## config.mk

```make
export PLATFORM = ihp-sg13g2
export DESIGN_NAME = id_ex_stage_flat
export DESIGN_NICKNAME = d
export VERILOG_FILES = /design/src/rtl/rv_pkg.sv /design/src/rtl/id_ex_stage_if.sv /design/src/rtl/alu_ctrl_decode.sv /design/src/rtl/id_ex_stage.sv /design/src/flat_wrapper.sv
export SDC_FILE = /design/constraint.sdc
export NUM_CORES = 1
export LEC_CHECK = 0
export BUFFER_PORTS_ARGS = -buffer_cell sg13g2_buf_4
export CAP_MARGIN = 25
export CORE_MARGIN = 25
export CORE_UTILIZATION = 40
export DETAILED_ROUTE_END_ITERATION = 8
export HOLD_SLACK_MARGIN = 0.03
export PLACE_DENSITY = 0.66
export SLEW_MARGIN = 20
export SYNTH_ARGS = -nofsm -noshare
export SYNTH_HDL_FRONTEND = slang
export SYNTH_SLANG_ARGS = --single-unit
```

## constraint.sdc

```tcl
create_clock -name clk -period 2.3 [get_ports clk]
set_clock_uncertainty 0.05 [all_clocks]
set_input_delay 0.46 -clock clk [delete_from_list [all_inputs] [get_ports clk]]
set_output_delay 0.46 -clock clk [all_outputs]
set_load 0.01 [all_outputs]
```

## src/rtl/rv_pkg.sv

```systemverilog
// Shared RV32I definitions for the decode/execute boundary: opcodes, ALU codes,
// decoded control bundle, pipeline payload and immediate extraction helpers.
package rv_pkg;

  localparam int XLEN = 32;

  localparam logic [6:0] OP_R      = 7'b0110011;
  localparam logic [6:0] OP_I      = 7'b0010011;
  localparam logic [6:0] OP_LOAD   = 7'b0000011;
  localparam logic [6:0] OP_STORE  = 7'b0100011;
  localparam logic [6:0] OP_BRANCH = 7'b1100011;

  localparam logic [6:0] F7_BASE = 7'b0000000;
  localparam logic [6:0] F7_ALT  = 7'b0100000;
  localparam logic [2:0] F3_WORD = 3'b010;

  typedef enum logic [3:0] {
    ALU_AND     = 4'b0000,
    ALU_OR      = 4'b0001,
    ALU_ADD     = 4'b0010,
    ALU_SUB     = 4'b0110,
    ALU_SLTU    = 4'b0111,
    ALU_NOR     = 4'b1100,
    ALU_ILLEGAL = 4'b1111
  } alu_op_e;

  typedef enum logic [1:0] {
    IMM_NONE = 2'b00,
    IMM_I    = 2'b01,
    IMM_S    = 2'b10
  } imm_sel_e;

  typedef struct packed {
    alu_op_e  alu_op;
    logic     reg_write;
    logic     mem_read;
    logic     mem_write;
    logic     branch;
    logic     branch_ne;
    logic     illegal;
    imm_sel_e imm_sel;
  } ctrl_t;

  typedef struct packed {
    alu_op_e         alu_op;
    logic [XLEN-1:0] r1;
    logic [XLEN-1:0] r2;
    logic [4:0]      rd;
    logic            reg_write;
    logic            mem_read;
    logic            mem_write;
    logic            branch;
    logic            branch_ne;
    logic            illegal;
    logic [XLEN-1:0] store_data;
    logic [XLEN-1:0] pc;
    logic [XLEN-1:0] br_target;
  } payload_t;

  function automatic logic [XLEN-1:0] imm_i(input logic [11:0] imm12);
    return {{20{imm12[11]}}, imm12};
  endfunction

  // S and B immediates share the instr[31:25] / instr[11:7] fields, only scrambled differently.
  function automatic logic [XLEN-1:0] imm_s(input logic [6:0] hi, input logic [4:0] lo);
    return {{20{hi[6]}}, hi, lo};
  endfunction

  function automatic logic [XLEN-1:0] imm_b(input logic [6:0] hi, input logic [4:0] lo);
    return {{19{hi[6]}}, hi[6], lo[0], hi[5:0], lo[4:1], 1'b0};
  endfunction

endpackage

```

## src/rtl/id_ex_stage_if.sv

```systemverilog
// Decode-side and execute-side signals of the ID/EX register; the stage uses
// the slave modport, whoever drives decode and consumes execute uses master.
interface id_ex_stage_if;
  import rv_pkg::*;

  logic            in_valid;
  logic            in_ready;
  logic [XLEN-1:0] in_instr;
  logic [XLEN-1:0] in_pc;
  logic [XLEN-1:0] in_rs1_data;
  logic [XLEN-1:0] in_rs2_data;
  logic            flush;
  logic            out_valid;
  logic            out_ready;
  logic [XLEN-1:0] out_r1;
  logic [XLEN-1:0] out_r2;
  logic [3:0]      out_alu_op;
  logic [4:0]      out_rd;
  logic            out_reg_write;
  logic            out_mem_read;
  logic            out_mem_write;
  logic            out_branch;
  logic            out_branch_ne;
  logic            out_illegal;
  logic [XLEN-1:0] out_store_data;
  logic [XLEN-1:0] out_pc;
  logic [XLEN-1:0] out_br_target;

  modport master (
    output in_valid, in_instr, in_pc, in_rs1_data, in_rs2_data, flush, out_ready,
    input  in_ready, out_valid, out_r1, out_r2, out_alu_op, out_rd, out_reg_write,
           out_mem_read, out_mem_write, out_branch, out_branch_ne, out_illegal,
           out_store_data, out_pc, out_br_target
  );

  modport slave (
    input  in_valid, in_instr, in_pc, in_rs1_data, in_rs2_data, flush, out_ready,
    output in_ready, out_valid, out_r1, out_r2, out_alu_op, out_rd, out_reg_write,
           out_mem_read, out_mem_write, out_branch, out_branch_ne, out_illegal,
           out_store_data, out_pc, out_br_target
  );

endinterface

```

## src/rtl/alu_ctrl_decode.sv

```systemverilog
// Combinational instruction decode into the ALU opcode, control flags and
// operand-2 immediate selection; anything unrecognised becomes an illegal marker.
module alu_ctrl_decode
  import rv_pkg::*;
(
  input  logic [6:0] opcode_i,
  input  logic [2:0] funct3_i,
  input  logic [6:0] funct7_i,
  input  logic [4:0] rd_i,
  output ctrl_t      ctrl_o
);

  always_comb begin
    ctrl_o         = '0;
    ctrl_o.alu_op  = ALU_ILLEGAL;
    ctrl_o.imm_sel = IMM_NONE;
    case (opcode_i)
      OP_R: begin
        case ({funct7_i, funct3_i})
          {F7_BASE, 3'b000}: ctrl_o.alu_op = ALU_ADD;
          {F7_ALT,  3'b000}: ctrl_o.alu_op = ALU_SUB;
          {F7_BASE, 3'b111}: ctrl_o.alu_op = ALU_AND;
          {F7_BASE, 3'b110}: ctrl_o.alu_op = ALU_OR;
          {F7_BASE, 3'b011}: ctrl_o.alu_op = ALU_SLTU;
          default:           ctrl_o.alu_op = ALU_ILLEGAL;
        endcase
        ctrl_o.reg_write = 1'b1;
      end
      OP_I: begin
        case (funct3_i)
          3'b000:  ctrl_o.alu_op = ALU_ADD;
          3'b111:  ctrl_o.alu_op = ALU_AND;
          3'b110:  ctrl_o.alu_op = ALU_OR;
          3'b011:  ctrl_o.alu_op = ALU_SLTU;
          default: ctrl_o.alu_op = ALU_ILLEGAL;
        endcase
        ctrl_o.reg_write = 1'b1;
        ctrl_o.imm_sel   = IMM_I;
      end
      OP_LOAD: begin
        if (funct3_i == F3_WORD) begin
          ctrl_o.alu_op    = ALU_ADD;
          ctrl_o.mem_read  = 1'b1;
          ctrl_o.reg_write = 1'b1;
          ctrl_o.imm_sel   = IMM_I;
        end
      end
      OP_STORE: begin
        if (funct3_i == F3_WORD) begin
          ctrl_o.alu_op    = ALU_ADD;
          ctrl_o.mem_write = 1'b1;
          ctrl_o.imm_sel   = IMM_S;
        end
      end
      OP_BRANCH: begin
        if (funct3_i[2:1] == 2'b00) begin
          ctrl_o.alu_op    = ALU_SUB;
          ctrl_o.branch    = 1'b1;
          ctrl_o.branch_ne = funct3_i[0];
        end
      end
      default: ctrl_o.alu_op = ALU_ILLEGAL;
    endcase

    // Illegal encodings must not leave any side-effect flag behind for execute.
    if (ctrl_o.alu_op == ALU_ILLEGAL) begin
      ctrl_o         = '0;
      ctrl_o.alu_op  = ALU_ILLEGAL;
      ctrl_o.imm_sel = IMM_NONE;
      ctrl_o.illegal = 1'b1;
    end
    ctrl_o.reg_write = ctrl_o.reg_write && (rd_i != 5'd0);
  end

endmodule

```

## src/rtl/id_ex_stage.sv

```systemverilog
// One-entry ID/EX pipeline register: decodes the offered instruction, picks
// operand 2 and holds the result behind a valid/ready handshake with flush.
module id_ex_stage
  import rv_pkg::*;
(
  input logic          clk,
  input logic          rst,
  id_ex_stage_if.slave bus
);

  ctrl_t    ctrl;
  payload_t pay_d, pay_q;
  logic     valid_d, valid_q;
  logic     load;
  logic     unused_rs1_field;

  alu_ctrl_decode u_decode (
    .opcode_i (bus.in_instr[6:0]),
    .funct3_i (bus.in_instr[14:12]),
    .funct7_i (bus.in_instr[31:25]),
    .rd_i     (bus.in_instr[11:7]),
    .ctrl_o   (ctrl)
  );

  // rs1 arrives pre-read from the register file, so its field is not needed here.
  assign unused_rs1_field = ^bus.in_instr[19:15];

  assign bus.in_ready = !valid_q || bus.out_ready;
  assign load         = bus.in_valid && bus.in_ready;

  always_comb begin
    pay_d            = '0;
    pay_d.alu_op     = ctrl.alu_op;
    pay_d.r1         = bus.in_rs1_data;
    pay_d.rd         = bus.in_instr[11:7];
    pay_d.reg_write  = ctrl.reg_write;
    pay_d.mem_read   = ctrl.mem_read;
    pay_d.mem_write  = ctrl.mem_write;
    pay_d.branch     = ctrl.branch;
    pay_d.branch_ne  = ctrl.branch_ne;
    pay_d.illegal    = ctrl.illegal;
    pay_d.store_data = bus.in_rs2_data;
    pay_d.pc         = bus.in_pc;
    pay_d.br_target  = bus.in_pc + imm_b(bus.in_instr[31:25], bus.in_instr[11:7]);
    case (ctrl.imm_sel)
      IMM_I:   pay_d.r2 = imm_i(bus.in_instr[31:20]);
      IMM_S:   pay_d.r2 = imm_s(bus.in_instr[31:25], bus.in_instr[11:7]);
      default: pay_d.r2 = bus.in_rs2_data;
    endcase
  end

  always_comb begin
    valid_d = valid_q;
    if (bus.flush) begin
      valid_d = 1'b0;
    end else if (load) begin
      valid_d = 1'b1;
    end else if (bus.out_ready) begin
      valid_d = 1'b0;
    end
  end

  // Payload only moves on a real load, which is what keeps outputs frozen under backpressure.
  always_ff @(posedge clk) begin
    if (rst) begin
      valid_q <= 1'b0;
      pay_q   <= '0;
    end else begin
      valid_q <= valid_d;
      if (load && !bus.flush) begin
        pay_q <= pay_d;
      end
    end
  end

  assign bus.out_valid      = valid_q;
  assign bus.out_alu_op     = pay_q.alu_op;
  assign bus.out_r1         = pay_q.r1;
  assign bus.out_r2         = pay_q.r2;
  assign bus.out_rd         = pay_q.rd;
  assign bus.out_reg_write  = pay_q.reg_write;
  assign bus.out_mem_read   = pay_q.mem_read;
  assign bus.out_mem_write  = pay_q.mem_write;
  assign bus.out_branch     = pay_q.branch;
  assign bus.out_branch_ne  = pay_q.branch_ne;
  assign bus.out_illegal    = pay_q.illegal;
  assign bus.out_store_data = pay_q.store_data;
  assign bus.out_pc         = pay_q.pc;
  assign bus.out_br_target  = pay_q.br_target;

endmodule

```

## src/flat_wrapper.sv

```systemverilog
// flat-port wrapper written by rule: the top's interface ports become plain ports
module id_ex_stage_flat import rv_pkg::*;
  (clk, rst, bus_in_valid, bus_in_instr, bus_in_pc, bus_in_rs1_data, bus_in_rs2_data, bus_flush, bus_out_ready, bus_in_ready, bus_out_valid, bus_out_r1, bus_out_r2, bus_out_alu_op, bus_out_rd, bus_out_reg_write, bus_out_mem_read, bus_out_mem_write, bus_out_branch, bus_out_branch_ne, bus_out_illegal, bus_out_store_data, bus_out_pc, bus_out_br_target);
  id_ex_stage_if bus_i ();
  input logic clk;
  input logic rst;
  input wire logic [$bits(bus_i.in_valid)-1:0] bus_in_valid;
  input wire logic [$bits(bus_i.in_instr)-1:0] bus_in_instr;
  input wire logic [$bits(bus_i.in_pc)-1:0] bus_in_pc;
  input wire logic [$bits(bus_i.in_rs1_data)-1:0] bus_in_rs1_data;
  input wire logic [$bits(bus_i.in_rs2_data)-1:0] bus_in_rs2_data;
  input wire logic [$bits(bus_i.flush)-1:0] bus_flush;
  input wire logic [$bits(bus_i.out_ready)-1:0] bus_out_ready;
  output wire logic [$bits(bus_i.in_ready)-1:0] bus_in_ready;
  output wire logic [$bits(bus_i.out_valid)-1:0] bus_out_valid;
  output wire logic [$bits(bus_i.out_r1)-1:0] bus_out_r1;
  output wire logic [$bits(bus_i.out_r2)-1:0] bus_out_r2;
  output wire logic [$bits(bus_i.out_alu_op)-1:0] bus_out_alu_op;
  output wire logic [$bits(bus_i.out_rd)-1:0] bus_out_rd;
  output wire logic [$bits(bus_i.out_reg_write)-1:0] bus_out_reg_write;
  output wire logic [$bits(bus_i.out_mem_read)-1:0] bus_out_mem_read;
  output wire logic [$bits(bus_i.out_mem_write)-1:0] bus_out_mem_write;
  output wire logic [$bits(bus_i.out_branch)-1:0] bus_out_branch;
  output wire logic [$bits(bus_i.out_branch_ne)-1:0] bus_out_branch_ne;
  output wire logic [$bits(bus_i.out_illegal)-1:0] bus_out_illegal;
  output wire logic [$bits(bus_i.out_store_data)-1:0] bus_out_store_data;
  output wire logic [$bits(bus_i.out_pc)-1:0] bus_out_pc;
  output wire logic [$bits(bus_i.out_br_target)-1:0] bus_out_br_target;
  assign bus_i.in_valid = bus_in_valid;
  assign bus_i.in_instr = bus_in_instr;
  assign bus_i.in_pc = bus_in_pc;
  assign bus_i.in_rs1_data = bus_in_rs1_data;
  assign bus_i.in_rs2_data = bus_in_rs2_data;
  assign bus_i.flush = bus_flush;
  assign bus_i.out_ready = bus_out_ready;
  assign bus_in_ready = bus_i.in_ready;
  assign bus_out_valid = bus_i.out_valid;
  assign bus_out_r1 = bus_i.out_r1;
  assign bus_out_r2 = bus_i.out_r2;
  assign bus_out_alu_op = bus_i.out_alu_op;
  assign bus_out_rd = bus_i.out_rd;
  assign bus_out_reg_write = bus_i.out_reg_write;
  assign bus_out_mem_read = bus_i.out_mem_read;
  assign bus_out_mem_write = bus_i.out_mem_write;
  assign bus_out_branch = bus_i.out_branch;
  assign bus_out_branch_ne = bus_i.out_branch_ne;
  assign bus_out_illegal = bus_i.out_illegal;
  assign bus_out_store_data = bus_i.out_store_data;
  assign bus_out_pc = bus_i.out_pc;
  assign bus_out_br_target = bus_i.out_br_target;
  id_ex_stage u_core (.clk(clk), .rst(rst), .bus(bus_i));
endmodule
```

==> impl_results.md <==
- Most instantiated library cell after synthesis: nand2_1
- FF-to-FF End: u_core.bus.out_br_target[28]
- # Post-CTS Setup Buffers: 0
- Pre-antenna DRT Iters: 5
- Mux cell area share after synthesis: 1.97%
- TAP cells: 0
- Commonest cells post-synth: nand2_1 (292), dfrbpq_1 (174), a21oi_1 (145), buf_1 (81), nor2_1 (72)
- Vias in the first global route: 9,847
- Final Setup Violations: 0
- Worst EP required: approximately 2500 ps
- R2r setup slk: 810 ps
- Total GRT Usage: under 10%
- Average cell area after synthesis: 15.1 um^2
- Post-Syn Instances: around 1,200
- Starting density of the core: 41.1%
- GPL Wtd Cong: 0.566
- Setup Slack @ Placement: between 150 and 200 ps
- Sw Pwr: 1.58 mW
- Post-synthesis xor/xnor area fraction: between 2 and 3%
- Final min period: 1780 ps
- First-pass GRT wire length: 71,200 um
- I/O Pins: 310
- DRT iter0 DRCs: 469
- Dominant cells by area after synthesis: dfrbpq_1 (49%), nand2_1 (12%), a21oi_1 (7.5%), o21ai_1 (3.5%), buf_1 (3.4%)
- Port Buffers: 304
- Area added between synthesis and finish: 40.6%
- CTS Hold Buffers Added: 0
- CTS Root Cell: buf_8
- Post-synth top flop: dfrbpq_1
- Die ar.: 67,100 um^2
- Routed WL per cell: 28.2 um
- Worst Slack Setup Final: just over 500 ps
- Max-fanout violation count: 1
- H-tree depth: 5
- Clk sinks: 174
- Crit start category: input port
- Sw Share: 18.9%
- Leakage: 1270 nW
- Ys Warns: 1
- HPWL after DPL: 39,800 um
- Fmax: 561 MHz
- Seq pwr share: 51.9%
- Row cnt: 54
- Drt drc: 0
- Clock Latency Late Sink: 370 ps
- # nets final: 1,824
- Crit Path Class: input port to flip-flop
- Gr ovfl total: 0
- Comb power frac: 10.5%
- Area share of the largest cell type after synthesis: 48.7%
- PD cells: 340 nW/um^2
- Cell-internal power: 6.78 mW
- Worst Tran Pin Value: 428 ps
- Post-Syn Area: 17,500 um^2
- Synth Register Bits: 174
- Worst Hold Margin: about 180 ps
- Hold Path Class: input port to flip-flop
- Failing checks: fanout limit
- Ant diodes: 0
- Clock tree from TritonCTS: built
- Rel. slew slack: 82.9%
- Kind of end point of the critical path: flip-flop
- Final setup TNS: 0 ps
- Crit-path max FO: 6
- Compound-Gate Fraction of Synth Area: 13.1%
- Die Ht: between 200 and 300 um
- Yosys cell types: 38
- Clock power share: 37.7%
- Clock transition at the registers of the reported paths: 30 ps
- Worst Setup SP: bus_in_instr[29]
- Sequential area share after synthesis: 48.7%
- Routed via count: 9,244
- Tcrit/Tclk final: 77.5%
- Slew Viols, Final: 0
- Largest net degree at the start of global routing: 17
- CTS buffer count: 49
- Hold path start: bus_flush
- Post-synthesis simple-gate area fraction: a little over a quarter
- Die width: ~260 um
- Initial antenna violation count: 0
- Main combinational cell family by area after synthesis: simple AND/OR/NAND/NOR gates
- Final Hold Fails: 0
- RR Startpoint: u_core.bus.out_valid
- Post-route antenna net violation count: 0
- Hold endpoint: u_core.bus.out_valid
- Cell type with the highest aggregate area in the netlist: dfrbpq_1
- Unrepaired setup endpoints after global routing: no
- Max VDD drop: between 10 and 15 mV
- Status: finished, violations left
- Clk buf depth: 3
- Share of post-route cells with drive strength above 1: approximately 22%
- Hold depth: 2
- Max-capacitance violation count: 0
- Core area: 42,500 um^2
- Drt total wl: 48,000 um
- Filler cell count in the final layout: 2,407
- Reg2Reg Depth: 8
- Post_cts resized: 0
- Arrival time of the worst setup path: 1980 ps
- Final Power: 8.36 mW
- DR vias/cell: 5.43
## state kept, by name, summed over array words and instances, names as in the netlist
signal and cells:
u_core.bus.out_alu_op 4, u_core.bus.out_br_target 32, u_core.bus.out_branch 1, u_core.bus.out_branch_ne 1, u_core.bus.out_mem_read 1, u_core.bus.out_mem_write 1
u_core.bus.out_pc 31, u_core.bus.out_r1 32, u_core.bus.out_r2 32, u_core.bus.out_rd 5, u_core.bus.out_reg_write 1, u_core.bus.out_store_data 32
u_core.bus.out_valid 1
## power by group through the flow
stage                     clock, mW  sequential, mW  combinational (mW)
after global routing           3.34            4.35               0.967
after CTS                      3.20            4.34               0.879
after detailed placement          0            4.37               0.875
after floorplan                   0            4.39               0.409
final                          3.15            4.34               0.874
after global placement            0            4.37               0.867
## layout make-up
cell class              instances  area, um^2  share of cell area [%]
clock inverters                14        76.2                   0.310
tie cells                     174        1260                    5.13
inverters                      16        87.1                   0.354
flip-flops and latches        174        8520                    34.6
repair buffers                428        5380                    21.9
clock buffers                  49        1500                    6.11
multi-input cells             848        7770                    31.6
## routing by layer
metal | vias up | wire [um] | part of all wire (%) | global-route usage [%]
Metal5 | - | 16 | 0.033 | 0
Metal4 | 2 | 787 | 1.6 | 0
Metal3 | 132 | 23800 | 49 | 16.6
Metal2 | 4168 | 23400 | 49 | 21.3
Metal1 | 4942 | - | - | -
## logic make-up (layout without fill, tap and decap cells)
group	after synthesis	after routing
AO/OA/AOI/OAI	241	241
XOR/XNOR	31	31
buffers and inverters	134	507
flip-flops	174	174
multiplexers	19	19
other	1	174
AND/OR/NAND/NOR	557	557
## placed cells by master, fill, tap and decap left out, types with 7 or more instances in the layout
| cell | Yosys | layout |
|---|---|---|
| nand4_1 | 10 | 10 |
| nor4_1 | 13 | 13 |
| nor2b_1 | 9 | 9 |
| buf_4 | 11 | 307 |
| nand2_1 | 292 | 292 |
| mux2_1 | 19 | 19 |
| dfrbpq_1 | 174 | 174 |
| buf_8 | 8 | 35 |
| nand3_1 | 53 | 53 |
| nor3_1 | 33 | 33 |
| a22oi_1 | 13 | 13 |
| buf_1 | 81 | 113 |
| buf_16 | 0 | 16 |
| tiehi | 1 | 174 |
| and3_1 | 11 | 11 |
| nor4_2 | 7 | 7 |
| and2_1 | 15 | 15 |
| a221oi_1 | 13 | 13 |
| inv_1 | 16 | 30 |
| nor2_1 | 72 | 72 |
| or2_1 | 11 | 11 |
| a21oi_1 | 145 | 145 |
| xnor2_1 | 23 | 23 |
| xor2_1 | 8 | 8 |
| o21ai_1 | 67 | 67 |
## how the worst max path moves through the flow
stage,to,cells after the start
6_report,u_core.bus.out_br_target[20],9
5_1_grt,u_core.bus.out_br_target[20],9
4_1_cts,u_core.bus.out_br_target[20],9
3_5_place_dp,u_core.bus.out_br_target[20],9
3_3_place_gp,u_core.bus.out_br_target[20],9
2_1_floorplan,u_core.bus.out_br_target[22],10
## per-stage QoR
step           instances  instance area (um^2)  utilization [%]
2_1_floorplan       1330                 18800                -
3_3_place_gp        1640                 23000             54.1
3_5_place_dp        1640                 23000             54.1
4_1_cts             1703                 24600             57.9
5_1_grt             1703                 24600             57.9
6_report            1703                 24600             57.9
## worst max-delay path, stage by stage
cell and delay, ps:
buf_4 90, and2_1 170, o21ai_1 150, nor4_2 160, a221oi_1 180, nor4_2 310
mux2_1 230, nor4_1 120, or3_1 120
Power figures use the tool's default switching activity.
